<file path="src/rtl/pool_pkg.sv">
// Shared definitions for the 2x2/stride-2 pooling engine: FSM encodings,
// pooling mode codes and default DRAM base addresses.
package pool_pkg;

  typedef enum logic [2:0] {
    ST_IDLE   = 3'd0,
    ST_LD_CFG = 3'd1,
    ST_RD     = 3'd2,
    ST_WR     = 3'd3,
    ST_DONE   = 3'd4
  } pool_state_e;

  localparam logic POOL_MODE_MAX = 1'b0;
  localparam logic POOL_MODE_AVG = 1'b1;

  localparam int unsigned DEF_IFMAP_BASE = 131072;
  localparam int unsigned DEF_OFMAP_BASE = 65536;

endpackage

</file>
<file path="src/rtl/pool_reduce.sv">
// Beat-serial window reducer: running signed max or running sum of one 2x2 window.
// Results are taken from the next-state accumulator so the last beat is included.
module pool_reduce
  import pool_pkg::*;
#(
  parameter int DATA_WIDTH = 32
) (
  input  logic                  clk,
  input  logic                  srstn,
  input  logic                  clear_i,
  input  logic                  acc_en_i,
  input  logic                  first_i,
  input  logic                  mode_i,
  input  logic [DATA_WIDTH-1:0] data_i,
  output logic [DATA_WIDTH-1:0] max_o,
  output logic [DATA_WIDTH-1:0] avg_o
);

  localparam int ACC_WIDTH = DATA_WIDTH + 2;

  logic signed [ACC_WIDTH-1:0] acc_q, acc_d, beat_ext;

  assign beat_ext = {{2{data_i[DATA_WIDTH-1]}}, data_i};

  always_comb begin
    acc_d = acc_q;
    if (clear_i) begin
      acc_d = '0;
    end else if (acc_en_i) begin
      if (first_i) begin
        acc_d = beat_ext;
      end else if (mode_i == POOL_MODE_AVG) begin
        acc_d = acc_q + beat_ext;
      end else if (beat_ext > acc_q) begin
        // strict compare: on a tie the earlier beat is kept
        acc_d = beat_ext;
      end
    end
  end

  always_ff @(posedge clk or negedge srstn) begin
    if (!srstn) begin
      acc_q <= '0;
    end else begin
      acc_q <= acc_d;
    end
  end

  assign max_o = acc_d[DATA_WIDTH-1:0];
  // sum >>> 2 truncated to DATA_WIDTH is exactly bits [DATA_WIDTH+1:2]
  assign avg_o = acc_d[DATA_WIDTH+1:2];

endmodule

</file>
<file path="src/rtl/pool_engine.sv">
// Runtime-configurable 2x2/stride-2 max/average pooling engine: reads the ifmap
// from DRAM with a valid handshake and writes the pooled ofmap back.
module pool_engine
  import pool_pkg::*;
#(
  parameter int          DATA_WIDTH = 32,
  parameter int          ADDR_WIDTH = 18,
  parameter int          DIM_WIDTH  = 5,
  parameter int          Z_WIDTH    = 4,
  parameter int unsigned IFMAP_BASE = DEF_IFMAP_BASE,
  parameter int unsigned OFMAP_BASE = DEF_OFMAP_BASE
) (
  input  logic                  clk,
  input  logic                  srstn,
  input  logic                  enable,
  input  logic [DIM_WIDTH:0]    cfg_width,
  input  logic [DIM_WIDTH:0]    cfg_height,
  input  logic [Z_WIDTH:0]      cfg_depth,
  input  logic                  cfg_mode,
  input  logic                  dram_valid,
  input  logic [DATA_WIDTH-1:0] data_in,
  output logic [ADDR_WIDTH-1:0] addr_in,
  output logic                  dram_en_rd,
  output logic [ADDR_WIDTH-1:0] addr_out,
  output logic [DATA_WIDTH-1:0] data_out,
  output logic                  dram_en_wr,
  output logic                  busy,
  output logic                  done
);

  localparam int PACK_WIDTH = Z_WIDTH + 2 * DIM_WIDTH;
  localparam logic [ADDR_WIDTH-1:0] IF_BASE = ADDR_WIDTH'(IFMAP_BASE);
  localparam logic [ADDR_WIDTH-1:0] OF_BASE = ADDR_WIDTH'(OFMAP_BASE);

  function automatic logic [ADDR_WIDTH-1:0] pack_addr(
    input logic [ADDR_WIDTH-1:0] base,
    input logic [Z_WIDTH-1:0]    z,
    input logic [DIM_WIDTH-1:0]  y,
    input logic [DIM_WIDTH-1:0]  x
  );
    logic [PACK_WIDTH-1:0] field;
    field = {z, y, x};
    return base + ADDR_WIDTH'(field);
  endfunction

  pool_state_e state_q, state_d;

  logic [DIM_WIDTH:0]   w_q, w_d, h_q, h_d;
  logic [Z_WIDTH:0]     d_q, d_d;
  logic                 mode_q, mode_d;
  logic [DIM_WIDTH-1:0] x_q, x_d, y_q, y_d;
  logic [Z_WIDTH-1:0]   z_q, z_d;
  logic [1:0]           beat_q, beat_d;

  logic [ADDR_WIDTH-1:0] addr_in_q, addr_in_d, addr_out_q, addr_out_d;
  logic [DATA_WIDTH-1:0] data_out_q, data_out_d;
  logic                  dram_en_rd_q, dram_en_rd_d, dram_en_wr_q, dram_en_wr_d;
  logic                  busy_q, busy_d, done_q, done_d;

  logic [DIM_WIDTH:0]    w_even, h_even;
  logic                  last_x, last_y, last_z, last_win, cfg_empty, beat_take;
  logic [DATA_WIDTH-1:0] max_res, avg_res;

  // odd dimensions floor: the trailing column/row is never visited
  assign w_even    = w_q & ~(DIM_WIDTH+1)'(1);
  assign h_even    = h_q & ~(DIM_WIDTH+1)'(1);
  assign last_x    = ({1'b0, x_q} == w_even - (DIM_WIDTH+1)'(2));
  assign last_y    = ({1'b0, y_q} == h_even - (DIM_WIDTH+1)'(2));
  assign last_z    = ({1'b0, z_q} == d_q - (Z_WIDTH+1)'(1));
  assign last_win  = last_x && last_y && last_z;
  assign cfg_empty = (w_q < (DIM_WIDTH+1)'(2)) || (h_q < (DIM_WIDTH+1)'(2)) ||
                     (d_q == '0);
  assign beat_take = (state_q == ST_RD) && dram_valid;

  pool_reduce #(
    .DATA_WIDTH(DATA_WIDTH)
  ) u_reduce (
    .clk     (clk),
    .srstn   (srstn),
    .clear_i (state_q == ST_LD_CFG),
    .acc_en_i(beat_take),
    .first_i (beat_q == 2'd0),
    .mode_i  (mode_q),
    .data_i  (data_in),
    .max_o   (max_res),
    .avg_o   (avg_res)
  );

  always_ff @(posedge clk or negedge srstn) begin
    if (!srstn) begin
      state_q <= ST_IDLE;
    end else begin
      state_q <= state_d;
    end
  end

  always_comb begin
    state_d = state_q;
    case (state_q)
      ST_IDLE:   if (enable) state_d = ST_LD_CFG;
      ST_LD_CFG: state_d = cfg_empty ? ST_DONE : ST_RD;
      ST_RD:     if (beat_take && beat_q == 2'd3) state_d = ST_WR;
      ST_WR:     state_d = last_win ? ST_DONE : ST_RD;
      ST_DONE:   state_d = ST_IDLE;
      default:   state_d = ST_IDLE;
    endcase
  end

  always_comb begin
    w_d    = w_q;
    h_d    = h_q;
    d_d    = d_q;
    mode_d = mode_q;
    x_d    = x_q;
    y_d    = y_q;
    z_d    = z_q;
    beat_d = beat_q;
    case (state_q)
      ST_IDLE: begin
        if (enable) begin
          w_d    = cfg_width;
          h_d    = cfg_height;
          d_d    = cfg_depth;
          mode_d = cfg_mode;
        end
      end
      ST_LD_CFG: begin
        x_d    = '0;
        y_d    = '0;
        z_d    = '0;
        beat_d = '0;
      end
      ST_RD: if (beat_take) beat_d = beat_q + 2'd1;
      ST_WR: begin
        if (last_x) begin
          x_d = '0;
          if (last_y) begin
            y_d = '0;
            z_d = z_q + Z_WIDTH'(1);
          end else begin
            y_d = y_q + DIM_WIDTH'(2);
          end
        end else begin
          x_d = x_q + DIM_WIDTH'(2);
        end
      end
      default: ;
    endcase
  end

  // Outputs are derived from the next state so they line up with it once registered.
  always_comb begin
    addr_in_d    = addr_in_q;
    addr_out_d   = addr_out_q;
    data_out_d   = data_out_q;
    dram_en_rd_d = (state_d == ST_RD);
    dram_en_wr_d = (state_d == ST_WR);
    busy_d       = state_d inside {ST_LD_CFG, ST_RD, ST_WR};
    done_d       = (state_d == ST_DONE);
    if (state_d == ST_RD) begin
      addr_in_d = pack_addr(IF_BASE, z_d, y_d + DIM_WIDTH'(beat_d[1]),
                            x_d + DIM_WIDTH'(beat_d[0]));
    end
    if (state_d == ST_WR) begin
      addr_out_d = pack_addr(OF_BASE, z_q, y_q >> 1, x_q >> 1);
      data_out_d = (mode_q == POOL_MODE_MAX) ? max_res : avg_res;
    end
  end

  always_ff @(posedge clk or negedge srstn) begin
    if (!srstn) begin
      w_q    <= '0;
      h_q    <= '0;
      d_q    <= '0;
      mode_q <= 1'b0;
      x_q    <= '0;
      y_q    <= '0;
      z_q    <= '0;
      beat_q <= '0;
    end else begin
      w_q    <= w_d;
      h_q    <= h_d;
      d_q    <= d_d;
      mode_q <= mode_d;
      x_q    <= x_d;
      y_q    <= y_d;
      z_q    <= z_d;
      beat_q <= beat_d;
    end
  end

  always_ff @(posedge clk or negedge srstn) begin
    if (!srstn) begin
      addr_in_q    <= '0;
      dram_en_rd_q <= 1'b0;
      addr_out_q   <= '0;
      data_out_q   <= '0;
      dram_en_wr_q <= 1'b0;
      busy_q       <= 1'b0;
      done_q       <= 1'b0;
    end else begin
      addr_in_q    <= addr_in_d;
      dram_en_rd_q <= dram_en_rd_d;
      addr_out_q   <= addr_out_d;
      data_out_q   <= data_out_d;
      dram_en_wr_q <= dram_en_wr_d;
      busy_q       <= busy_d;
      done_q       <= done_d;
    end
  end

  assign addr_in    = addr_in_q;
  assign dram_en_rd = dram_en_rd_q;
  assign addr_out   = addr_out_q;
  assign data_out   = data_out_q;
  assign dram_en_wr = dram_en_wr_q;
  assign busy       = busy_q;
  assign done       = done_q;

endmodule

</file>
<file path="config.mk">
export PLATFORM = ihp-sg13g2
export DESIGN_NAME = pool_engine
export DESIGN_NICKNAME = d
export VERILOG_FILES = /design/src/rtl/pool_pkg.sv /design/src/rtl/pool_reduce.sv /design/src/rtl/pool_engine.sv
export SDC_FILE = /design/constraint.sdc
export NUM_CORES = 1
export LEC_CHECK = 0
export ABC_AREA = 1
export BUFFER_PORTS_ARGS = -buffer_cell sg13g2_buf_2
export CAP_MARGIN = 20
export CORE_MARGIN = 22
export CORE_UTILIZATION = 64
export CTS_CLUSTER_DIAMETER = 80
export DETAILED_ROUTE_END_ITERATION = 8
export GPL_TIMING_DRIVEN = 1
export HOLD_SLACK_MARGIN = 0.12
export PLACE_DENSITY = 0.88
export SKIP_CTS_REPAIR_TIMING = 1
export SLEW_MARGIN = 20
export SYNTH_ARGS = -nofsm -noshare
export SYNTH_HDL_FRONTEND = slang
export SYNTH_SLANG_ARGS = --single-unit
</file>
<file path="constraint.sdc">
create_clock -name clk -period 3.75 [get_ports clk]
set_input_delay 0.375 -clock clk [delete_from_list [all_inputs] [get_ports clk]]
set_output_delay 0.375 -clock clk [all_outputs]
set_load 0.02 [all_outputs]
</file>
Word level (Yosys, flattened, before mapping)
Index checks and enable logic that the tools add are counted.
Operators by class
  add/subtract/negate cells: 12
  magnitude comparators: 3
  equality and inequality tests: 11
  reductions and logical operators: 11
  muxes and demuxes: 21
Operators with widths (count)
  34-bit 2-to-1 mux: 5
  34-bit by 32-bit adder with 34-bit output: 1
  32-bit by 34-bit greater-than comparator with 1-bit output: 1
  32-bit 2-to-1 mux: 1
  5-bit one-hot mux with 2 select lines: 2
  17-bit by 14-bit adder with 18-bit output (first input constant): 1
  18-bit by 14-bit adder with 18-bit output (first input constant): 1
  5-bit 2-to-1 mux: 3
  3-bit by 2-bit == test with 1-bit output (second input constant): 4
  5-bit by 6-bit == test with 1-bit output: 2
  6-bit by 2-bit < comparator with 1-bit output (second input constant): 2
  3-bit 2-to-1 mux: 4
  3-bit one-hot mux with 4 select lines: 1
  6-bit by 2-bit subtractor with 6-bit output (second input constant): 2
  5-bit by 1-bit adder with 5-bit output: 2
  5-bit by 2-bit adder with 5-bit output (second input constant): 2
  4-bit 2-to-1 mux: 2
  4-bit one-hot mux with 2 select lines: 1
  3-bit by 1-bit == test with 1-bit output (second input constant): 2
  4-bit by 5-bit == test with 1-bit output: 1
  5-bit zero test: 1
  5-bit by 1-bit subtractor with 5-bit output (second input constant): 1
  4-bit by 1-bit adder with 4-bit output (second input constant): 1
  1-bit logical AND: 4
  10 further kinds: 11
Word-level totals
  output and inout bits: 72
  word-level logic and storage cells: 75
  input port bits: 54
  register bits: 143

Longest topological paths before layout
Gate-level depths: netlist (run 1).
  depth after elaboration: 8
  mapped depth: 36
  mapped depth without buffers: 35

Cells and area by module
From an unflattened synthesis (run 1), not the netlist that was laid out.
Unflattened totals
  cell total of the unflattened synthesis: 1362
  area total of the unflattened synthesis: 16712.4 µm²
Modules (own cells, without submodules)
  pool_engine: cells each 558, seq. area each 4800.9 µm², area each 8778.0 µm², times used 1
  pool_reduce: cells each 804, seq. area each 1665.6 µm², area each 7934.4 µm², times used 1

Worst setup path after synthesis (run 1)
OpenSTA, ideal clock, no wires.
  path kind: input-to-reg
  start: input data_in[0]
  end: register data_out_q[31] (netlist: data_out[31])
  data required time: 3.632 ns
  data arrival time: 2.580 ns
  setup time: 0.118 ns
  stages: 35
  buffers on the path: 0
  setup slack: 1.052 ns
  cell sequence: nand2_2 o21ai_1 nand2_2 nand2_2 nand2_2 nand2b_2 nand3_1 nand2b_2 nand3b_1 nand2b_2 nand3_1 nand2b_2 nand3_1 nand2b_2 nand3_1 nand2b_2 nand3_1 nand2_2 nand3_1 nand2_2 nand3_1 nand2_2 nand3_1 nand2_2 nand3_1 nand2_2 nand2_2 nand2_1 nand2b_2 nand3_1 nand2_1 nand2_2 nand2_2 nand2_2 nand2_2
On the way
  cells in the longest elaborated chain, start to end: 7
  elaborated cells between the ends (all ways): 8
  those cells by class: add/sub (1); order compare (1); mux (6)
RTL lines
  start, declared: RTL line pool_engine.sv:21  | input logic [DATA_WIDTH-1:0] data_in,
  32-bit by 34-bit greater-than comparator with 1-bit output: RTL line pool_reduce.sv:34  | end else if (beat_ext > acc_q) begin
  34-bit 2-to-1 mux: RTL line pool_reduce.sv:34
  34-bit 2-to-1 mux (*): RTL line pool_reduce.sv:32  | end else if (mode_i == POOL_MODE_AVG) begin
  34-bit 2-to-1 mux (*): RTL line pool_reduce.sv:30  | if (first_i) begin
  34-bit 2-to-1 mux (*): RTL line pool_reduce.sv:29  | end else if (acc_en_i) begin
  34-bit 2-to-1 mux (*): RTL line pool_reduce.sv:27  | if (clear_i) begin
  32-bit 2-to-1 mux (*): RTL line pool_engine.sv:166  | data_out_d = (mode_q == POOL_MODE_MAX) ? max_res : avg_res;
  end signal, assigned: RTL line pool_engine.sv:205  | data_out_q <= data_out_d;
  end, declared: RTL line pool_engine.sv:56  | logic [DATA_WIDTH-1:0] data_out_q, data_out_d;
Mark *: on every way between the ends. The rest lies on a longest branch, timed or not.
A chain may end at the register's enable or synchronous reset.

Worst setup path in the final report (run 1)
  start: register u_reduce.acc_q[3]
  end: register data_out_q[3] (netlist: data_out[3])
On the way
  cells in the longest elaborated chain, start to end: 7
  elaborated cells between the ends (all ways): 8
  those cells by class: add/sub (1); order compare (1); mux (6)
RTL lines
  start, declared: RTL line pool_reduce.sv:21  | logic signed [ACC_WIDTH-1:0] acc_q, acc_d, beat_ext;
  start signal, assigned: RTL line pool_reduce.sv:43  | acc_q <= '0;
  start signal, assigned: RTL line pool_reduce.sv:45  | acc_q <= acc_d;
  32-bit by 34-bit greater-than comparator with 1-bit output: RTL line pool_reduce.sv:34
  34-bit 2-to-1 mux: RTL line pool_reduce.sv:34
  34-bit 2-to-1 mux: RTL line pool_reduce.sv:32
  34-bit 2-to-1 mux: RTL line pool_reduce.sv:30
  34-bit 2-to-1 mux (*): RTL line pool_reduce.sv:29
  34-bit 2-to-1 mux (*): RTL line pool_reduce.sv:27
  32-bit 2-to-1 mux (*): RTL line pool_engine.sv:166
Marked as above.

==> impl_metrics.yaml, run 1 <==
finish:
  final_area_mm2: 0.0195
  nNetsFinal: 1622
  fin_cells: 1570
  fin_util_pct: 75.8
  final-seq-area_mm2: 0.00647
  multi_input_area_mm2: 0.00871
  antennaDiodeCount: 0
  drive_gt1_share_pct: 13.4
  fillers: 1170
  syn_to_final_growth_pct: 15.3
route:
  avgRoutedWirePerCell_um: 24.1
  vias_per_cell: 6.10
  first_iter_violations: 746
  drcViolationCount: 0
  routed_wl_mm: 37.8
  detail-route-antenna-nets: 0
  drt-pass1-iter-count: 4
  via_count: 9579
critical_path:
  cpPeakStageDelay_ns: 0.23
  worst_ep_required_time_ns: 3.99
  startpoint: "u_reduce.acc_q[3]"
  worstSetupPathType: "reg2reg"
  path_buf_inv: 2
  crit_slowest_cell: "nor3_1"
  worst-path-max-fanout: 8
  worstPathArrival_ns: 3.48
  startpoint_type: "flop"
  rr_startpoint: "u_reduce.acc_q[3]"
  crit_path_end_kind: "flop"
  path_delay_family: "simple AND/OR/NAND/NOR gates"
  crit_top_cell: "nand2_1"
timing:
  finalHoldViolCount: 0
  skew_ns: 0.0161
  drv_fanout: 1
  fin_crit_sh_pct: 86.2
  slew_headroom_pct: 82.6
  rsz0062_at_grt: "false"
  tns_ns: 0
  timing.final.ws_setup_ns: 0.518
  slew_viol_final: 0
  setup_viol: 0
  min_period_ns: 3.23
  fmax_mhz: 309
  tightest_slew_ns: 0.436
  whs_ns: 0.175
grt:
  grt_max_degree: 17
  grt_overflow: 0
  grt_use_total_pct: 11.8
  antenna_found_initial: 0
  grt_pass1_vias: 9287
  grt_pass1_wl_mm: 59.4
power_and_ir_drop:
  max-vdd-ir-drop_mv: 13.0
  p_total_mw: 7.85
  power_density_mw_per_mm2: 402
  p_leak_nw: 521
min_path:
  hp-class: "in2async"
placement:
  placed_cells: 1517
  post_dp_cell_area_mm2: 0.0180
  port_buffers: 115
  dp_slack_ns: 0.427
  gp_congestion: 0.541
  dp_hpwl_mm: 28.9
die:
  io_pins: 126
  die_h_um: 207
  die_w_um: 207
  start_util_pct: 65.7
  fp.dieArea_mm2: 0.0427
  nWellTaps: 0
  coreArea_mm2: 0.0258
  num_rows: 42
outcome:
  violations: "fanout limit"
  status: "complete, but fails checks"
yosys:
  synth.area.top_cells: "dfrbpq_1 38%, nand2_1 13%, a21oi_1 8.4%"
  synth_area_leader_cell: "dfrbpq_1"
  synth_ff_type: "dfrbpq_1"
  synth_top_area_share_pct: 38.2
  yosysSeqAreaShare_pct: 38.2
  yosysWarningCount: 1
  syn_area_mm2: 0.0169
  synth.most_common_cell: "nand2_1"
  syn_inst: 1370
  ys_seq_elements: 132
  syn_avg_cell_area_um2: 12.4
  synth_common_cells: "308 x nand2_1, 184 x inv_1, 156 x a21oi_1"
  ys_types: 30
cts:
  clkTransAtPathRegs_ns: 0.03
  root_buffer: "buf_8"
  cts_buffers: 49
  clock_path_buffers: 3
  cts_tree: "built"
  numClockSinks: 132
  clk_latency_ns: 0.37
  cts_max_level: 5
job:
  drv_cap: 0
[cells by family (layout without fill, tap and decap cells)]
kind of cell / count (synthesis) / count (layout) / share of synthesized area [%]
and+or+nand+nor: 635 / 635 / 30.5
AOI/OAI and AO/OA: 295 / 295 / 16.3
buffers and inverters: 257 / 450 / 10.3
DFF: 132 / 132 / 38.2
xor gates and xnor gates: 33 / 33 / 2.83
muxes: 17 / 17 / 1.82
other: 1 / 8 / 0.0429
[report_power, final]
part	internal, mW	switching (mW)
Clock	1.27	0.520
Combinational	1.11	1.99
Sequential	2.68	0.287
[layout make-up]
type / instances / area share [%]
Inverter: 189 / 5.32
Multi-Input combinational cell: 980 / 44.6
Tie cell: 8 / 0.297
Sequential cell: 132 / 33.1
Clock inverter: 4 / 0.112
Timing Repair Buffer: 208 / 8.81
Clock buffer: 49 / 7.71
[layer usage]
metal   GRT usage, %  vias up  wire, um
Metal1             -     4879         -
Metal4         0.605        0      2270
Metal5             0        -         0
Metal3          17.6      350     15900
Metal2          30.7     4350     19700
[sequential cells by signal, summed over array words and instances (netlist names), 4 cells and up]
| name | flops |
|---|---|
| x_q | 5 |
| u_reduce.acc_q | 34 |
| addr_out | 13 |
| d_q | 5 |
| z_q | 4 |
| w_q | 5 |
| addr_in | 15 |
| data_out | 32 |
| y_q | 5 |
| h_q | 5 |
[final timing paths]
path                                     end  slack (ns)  cells after the start
worst max-delay path             data_out[3]        0.52                     30
worst min-delay path             addr_in[17]        0.18                      1
worst max register to register   data_out[3]        0.52                     30
worst min register to register  addr_out[16]        0.29                      1
max in group asynchronous       addr_out[11]        2.47                      6
min in group clk                      mode_q        0.18                      3
[cell usage in the layout (no fill, tap or decap), types with 23 or more instances in the layout]
| master | n |
|---|---|
| dfrbpq_1 | 132 |
| nand3_1 | 84 |
| nand2_2 | 33 |
| inv_1 | 188 |
| nor2_1 | 116 |
| nand2_1 | 308 |
| o21ai_1 | 116 |
| buf_8 | 33 |
| buf_1 | 92 |
| a21oi_1 | 156 |
| buf_2 | 116 |
| nor3_1 | 23 |
Note: power is estimated with default switching activity, not from simulation.
==> run 2: changes to the inputs <==
--- a/config.mk
+++ b/config.mk
@@ -6,15 +6,15 @@
 export NUM_CORES = 1
 export LEC_CHECK = 0
 export ABC_AREA = 1
-export BUFFER_PORTS_ARGS = -buffer_cell sg13g2_buf_2
 export CAP_MARGIN = 20
 export CORE_MARGIN = 22
-export CORE_UTILIZATION = 64
+export CORE_UTILIZATION = 65
 export CTS_CLUSTER_DIAMETER = 80
 export DETAILED_ROUTE_END_ITERATION = 8
+export DONT_BUFFER_PORTS = 1
 export GPL_TIMING_DRIVEN = 1
 export HOLD_SLACK_MARGIN = 0.12
-export PLACE_DENSITY = 0.88
+export PLACE_DENSITY = 0.84
 export SKIP_CTS_REPAIR_TIMING = 1
 export SLEW_MARGIN = 20
 export SYNTH_ARGS = -nofsm -noshare
==> impl_metrics.yaml, run 2 (same netlist as run 1, synthesis figures left out) <==
timing:
  finalHoldViolCount: 0
  slew_headroom_pct: 81.1
  fmax_mhz: 312
  drv_fanout: 1
  fin_crit_sh_pct: 85.5
  setup_viol: 0
  whs_ns: 0.124
  skew_ns: 0.00975
  rsz0062_at_grt: "false"
  slew_viol_final: 0
  tns_ns: 0
  min_period_ns: 3.21
  tightest_slew_ns: 0.475
critical_path:
  worstSetupPathType: "reg2reg"
  path_depth: 32
  r2r_slack_ns: 0.54
  crit_slowest_cell: "nor3_1"
  worst-path-max-fanout: 7
  rr_startpoint: "u_reduce.acc_q[3]"
  startpoint: "u_reduce.acc_q[3]"
  cpPeakStageDelay_ns: 0.24
  endpoint: "data_out[1]"
  worst_ep_required_time_ns: 3.99
  worstPathArrival_ns: 3.45
  crit_top_cell: "nand2_1"
  path_delay_family: "simple AND/OR/NAND/NOR gates"
  r2r_cells: 32
  startpoint_type: "flop"
  crit_path_end_kind: "flop"
  path_buf_inv: 5
  reg2reg_to: "data_out[1]"
route:
  via_count: 9312
  drcViolationCount: 0
  drt-pass1-iter-count: 5
  avgRoutedWirePerCell_um: 26.2
  routed_wl_mm: 37.9
  vias_per_cell: 6.44
  first_iter_violations: 657
  detail-route-antenna-nets: 0
die:
  fp.dieArea_mm2: 0.0422
  die_h_um: 205
  num_rows: 42
  die_w_um: 205
  io_pins: 126
  coreArea_mm2: 0.0256
  nWellTaps: 0
  start_util_pct: 66.1
power_and_ir_drop:
  power_density_mw_per_mm2: 416
  max-vdd-ir-drop_mv: 15.8
  p_leak_nw: 560
finish:
  drive_gt1_share_pct: 6.64
  final_cell_mix: "308 x nand2_1, 188 x inv_1, 156 x a21oi_1"
  nNetsFinal: 1497
  antennaDiodeCount: 0
  syn_to_final_growth_pct: 9.23
  fin_cells: 1445
  final_area_mm2: 0.0185
  final_common_cell: "nand2_1"
  largest_reg_flops: 34
  top_register: "u_reduce.acc_q"
  fillers: 1221
placement:
  placed_cells: 1382
  dp_hpwl_mm: 27.5
  post_dp_cell_area_mm2: 0.0168
  port_buffers: 0
  gp_congestion: 0.535
cts:
  root_buffer: "buf_8"
  cts_max_level: 5
  numClockSinks: 132
  clock_path_buffers: 3
  cts_tree: "built"
  clk_latency_ns: 0.37
  clkTransAtPathRegs_ns: 0.03
  cts_buffers: 49
grt:
  grt_max_degree: 133
  antenna_found_initial: 0
  grt_pass1_vias: 8686
  grt_use_total_pct: 11.4
  grt_overflow: 0
  grt_pass1_wl_mm: 56.1
outcome:
  violations: "fanout limit"
  status: "complete, but fails checks"
job:
  drv_cap: 0
min_path:
  hp-class: "in2async"
-- run 2: final cells by class --
class                      instances  area, um^2  share of cell area (%)
clock inverter                     4        21.8                   0.118
timing repair buffer              83         695                    3.76
inverter                         189        1040                    5.61
multi-input combinational        980        8710                    47.1
tie                                8        58.1                   0.314
sequential                       132        6470                    35.0
clock buffer                      49        1500                    8.13
-- run 2: worst min-delay path by stage --
stage / start / to / slack, ns / depth (start not counted)
2_1_floorplan: x_q[0] / x_q[0] / 0.27 / 2
3_3_place_gp: x_q[0] / x_q[0] / 0.31 / 2
3_5_place_dp: x_q[0] / x_q[0] / 0.31 / 2
4_1_cts: cfg_height[3] / h_q[3] / 0.09 / 2
5_1_grt: srstn / x_q[2] / 0.12 / 0
6_report: srstn / x_q[2] / 0.12 / 0
-- run 2: stage by stage --
stage,worst slack [ns],power (mW),utilization [%]
global placement,0.542,5.67,65.6
global route,0.195,8.11,72.2
floorplan,1.05,5.15,-
detailed placement,0.473,5.77,65.6
finish,0.545,7.69,72.2
CTS,0.626,7.62,71.6
-- run 2: routing by layer --
layer | wire (um) | vias to the layer above | share of wire [%] | GRT usage, %
Metal4 | 2440 | 7 | 6.4 | 0.326
Metal1 | - | 4628 | - | -
Metal3 | 16200 | 384 | 43 | 17.8
Metal2 | 19100 | 4293 | 51 | 28.8
Metal5 | 48 | - | 0.13 | 0
-- run 2: power breakdown --
group	switching, mW	internal, mW	total, mW
logic	1.76	0.971	2.73
clock network	0.521	1.27	1.79
registers	0.480	2.68	3.16
total	2.76	4.92	7.69
-- run 2: worst reg2reg max path, delay by kind of cell, from the launching register on --
kind,cells,stage delay (ns)
AOI/OAI and AO/OA,9,0.84
and+or+nand+nor,18,1.47
DFF,1,0.20
buffers and inverters,5,0.58
==> run 3: changes to the inputs <==
--- a/config.mk
+++ b/config.mk
@@ -8,15 +8,16 @@
 export ABC_AREA = 1
 export CAP_MARGIN = 20
 export CORE_MARGIN = 22
-export CORE_UTILIZATION = 65
+export CORE_UTILIZATION = 64
 export CTS_CLUSTER_DIAMETER = 80
 export DETAILED_ROUTE_END_ITERATION = 8
 export DONT_BUFFER_PORTS = 1
 export GPL_TIMING_DRIVEN = 1
 export HOLD_SLACK_MARGIN = 0.12
-export PLACE_DENSITY = 0.84
+export PLACE_DENSITY = 0.82
 export SKIP_CTS_REPAIR_TIMING = 1
 export SLEW_MARGIN = 20
 export SYNTH_ARGS = -nofsm -noshare
 export SYNTH_HDL_FRONTEND = slang
+export SYNTH_HIERARCHICAL = 1
 export SYNTH_SLANG_ARGS = --single-unit
==> constraint.sdc (replaced) <==
create_clock -name clk -period 3.5 [get_ports clk]
set_input_delay 0.35 -clock clk [delete_from_list [all_inputs] [get_ports clk]]
set_output_delay 0.35 -clock clk [all_outputs]
set_load 0.02 [all_outputs]
==> impl_metrics.yaml, run 3 <==
finish:
  largest_reg_flops: 34
  syn_to_final_growth_pct: 10.6
  final_cell_mix: "264 x nand2_1, 183 x a21oi_1, 154 x inv_1"
  top_register: "u_reduce/acc_q"
  fillers: 1225
  antennaDiodeCount: 0
  final_common_cell: "nand2_1"
  final-seq-area_mm2: 0.00647
  multi_input_area_mm2: 0.00861
  nNetsFinal: 1485
  drive_gt1_share_pct: 7.82
  fin_util_pct: 72.2
cts:
  clk_latency_ns: 0.37
  cts_tree: "built"
  clock_path_buffers: 3
  numClockSinks: 132
  root_buffer: "buf_8"
  cts_buffers: 49
  clkTransAtPathRegs_ns: 0.02
  cts_max_level: 5
critical_path:
  worst-path-max-fanout: 4
  startpoint_type: "flop"
  rr_startpoint: "u_reduce/acc_q[0]"
  crit_top_cell: "nand3_1"
  r2r_slack_ns: 0.05
  path_delay_family: "simple AND/OR/NAND/NOR gates"
  worst_ep_required_time_ns: 3.73
  cpPeakStageDelay_ns: 0.20
  path_depth: 39
  path_buf_inv: 1
  worstPathArrival_ns: 3.69
  r2r_cells: 39
  crit_path_end_kind: "flop"
  crit_slowest_cell: "dfrbpq_2"
  startpoint: "u_reduce/acc_q[0]"
  worstSetupPathType: "reg2reg"
  reg2reg_to: "data_out[30]"
  endpoint: "data_out[30]"
grt:
  grt_pass1_wl_mm: 53.3
  grt_use_metal4_pct: 0.136
  grt_overflow: 0
  use_metal3_pct: 16.1
  grt_pass1_vias: 8404
  top_usage_layer: "Metal2"
  grt_use_total_pct: 10.7
  grt_max_degree: 133
  gr-usage-metal2_pct: 28.0
  antenna_found_initial: 0
route:
  metal4_length_mm: 1.85
  vias_per_cell: 6.33
  drcViolationCount: 0
  via_count: 9067
  routed_wl_mm: 35.9
  first_iter_violations: 606
  avgRoutedWirePerCell_um: 25.1
  detail-route-antenna-nets: 0
  wl_metal3_mm: 14.8
  drt-pass1-iter-count: 4
  metal2Wirelength_mm: 19.2
die:
  die_h_um: 206
  die_w_um: 206
  io_pins: 126
  num_rows: 42
  nWellTaps: 0
  coreArea_mm2: 0.0256
  start_util_pct: 65.3
  fp.dieArea_mm2: 0.0423
power_and_ir_drop:
  p_total_mw: 8.26
  max-vdd-ir-drop_mv: 4.91
  p_leak_nw: 562
  power_density_mw_per_mm2: 447
yosys:
  ys_seq_elements: 132
  yosysWarningCount: 4
  synth.most_common_cell: "nand2_1"
  synth_top_area_share_pct: 38.7
  synth_area_leader_cell: "dfrbpq_1"
  synth_ff_type: "dfrbpq_1"
  synth.area.top_cells: "dfrbpq_1 39%, nand2_1 12%, a21oi_1 10%"
  syn_avg_cell_area_um2: 12.3
  syn_inst: 1362
  synth_common_cells: "267 x nand2_1, 191 x a21oi_1, 150 x inv_1"
  syn_area_mm2: 0.0167
  ys_types: 32
  yosysSeqAreaShare_pct: 38.7
timing:
  rsz0062_at_grt: "true"
  slew_viol_final: 0
  setup_viol: 0
  whs_ns: 0.0988
  finalHoldViolCount: 0
  fmax_mhz: 290
  tightest_slew_ns: 0.529
  tns_ns: 0
  slew_headroom_pct: 78.9
  fin_crit_sh_pct: 98.6
  timing.final.ws_setup_ns: 0.0489
  min_period_ns: 3.45
  skew_ns: 0.00987
  drv_fanout: 1
placement:
  gp_congestion: 0.528
  dp_slack_ns: -0.0580
  port_buffers: 0
  dp_hpwl_mm: 26.5
job:
  drv_cap: 0
outcome:
  status: "complete, but fails checks"
  violations: "fanout limit"
min_path:
  hp-class: "in2async"
## run 3: changes by cell type in the layout (fill, tap and decap cells not counted), sizes merged, moves of 15 or more
cell and change:
nand2 -46, a21oi +36, inv -31, nand2b +25, buf +19, nor2 +17, nor3 -15
## run 3: cell type report
class | count | area share (%)
clock inverters | 4 | 0.118
tie cells | 8 | 0.314
flip-flops and latches | 132 | 35.0
inverters | 158 | 4.77
multi-input cells | 974 | 46.6
clock buffers | 49 | 8.14
repair buffers | 108 | 5.05
## run 3: how the worst min path moves through the flow
stage / from / endpoint / slack [ns] / cells past startpoint
floorplan: y_q[0] / y_q[0] / 0.28 / 2
global placement: x_q[0] / x_q[0] / 0.30 / 2
detailed placement: x_q[0] / x_q[0] / 0.31 / 2
CTS: cfg_depth[4] / d_q[4] / 0.06 / 2
global route: srstn / addr_in[4] / 0.13 / 0
finish: srstn / addr_in[3] / 0.1 / 0
## run 3: kinds of logic after synthesis
group | after synthesis | share of synthesized area [%]
xor+xnor | 21 | 1.82
buf+inv | 255 | 10.0
other cells | 1 | 0.0434
simple gates | 610 | 29.7
flops | 132 | 38.7
compound gates | 332 | 18.5
mux | 11 | 1.19
## run 3: power by group
part,internal [mW],switching (mW)
Clock,1.36,0.561
Sequential,2.90,0.538
Combinational,1.09,1.82
## run 3: through the flow
stage	cell area, um^2	cells
final	18500	1433
after global routing	18500	1433
after CTS	18000	1397
after detailed placement	16500	1344
after global placement	16500	1344
after floorplan	16800	1369
## run 3: per-layer routing
| metal | share of wire (%) | vias up |
|---|---|---|
| Metal3 | 41 | 328 |
| Metal2 | 53 | 4126 |
| Metal4 | 5.2 | 4 |
| Metal5 | 0.12 | - |
| Metal1 | - | 4609 |
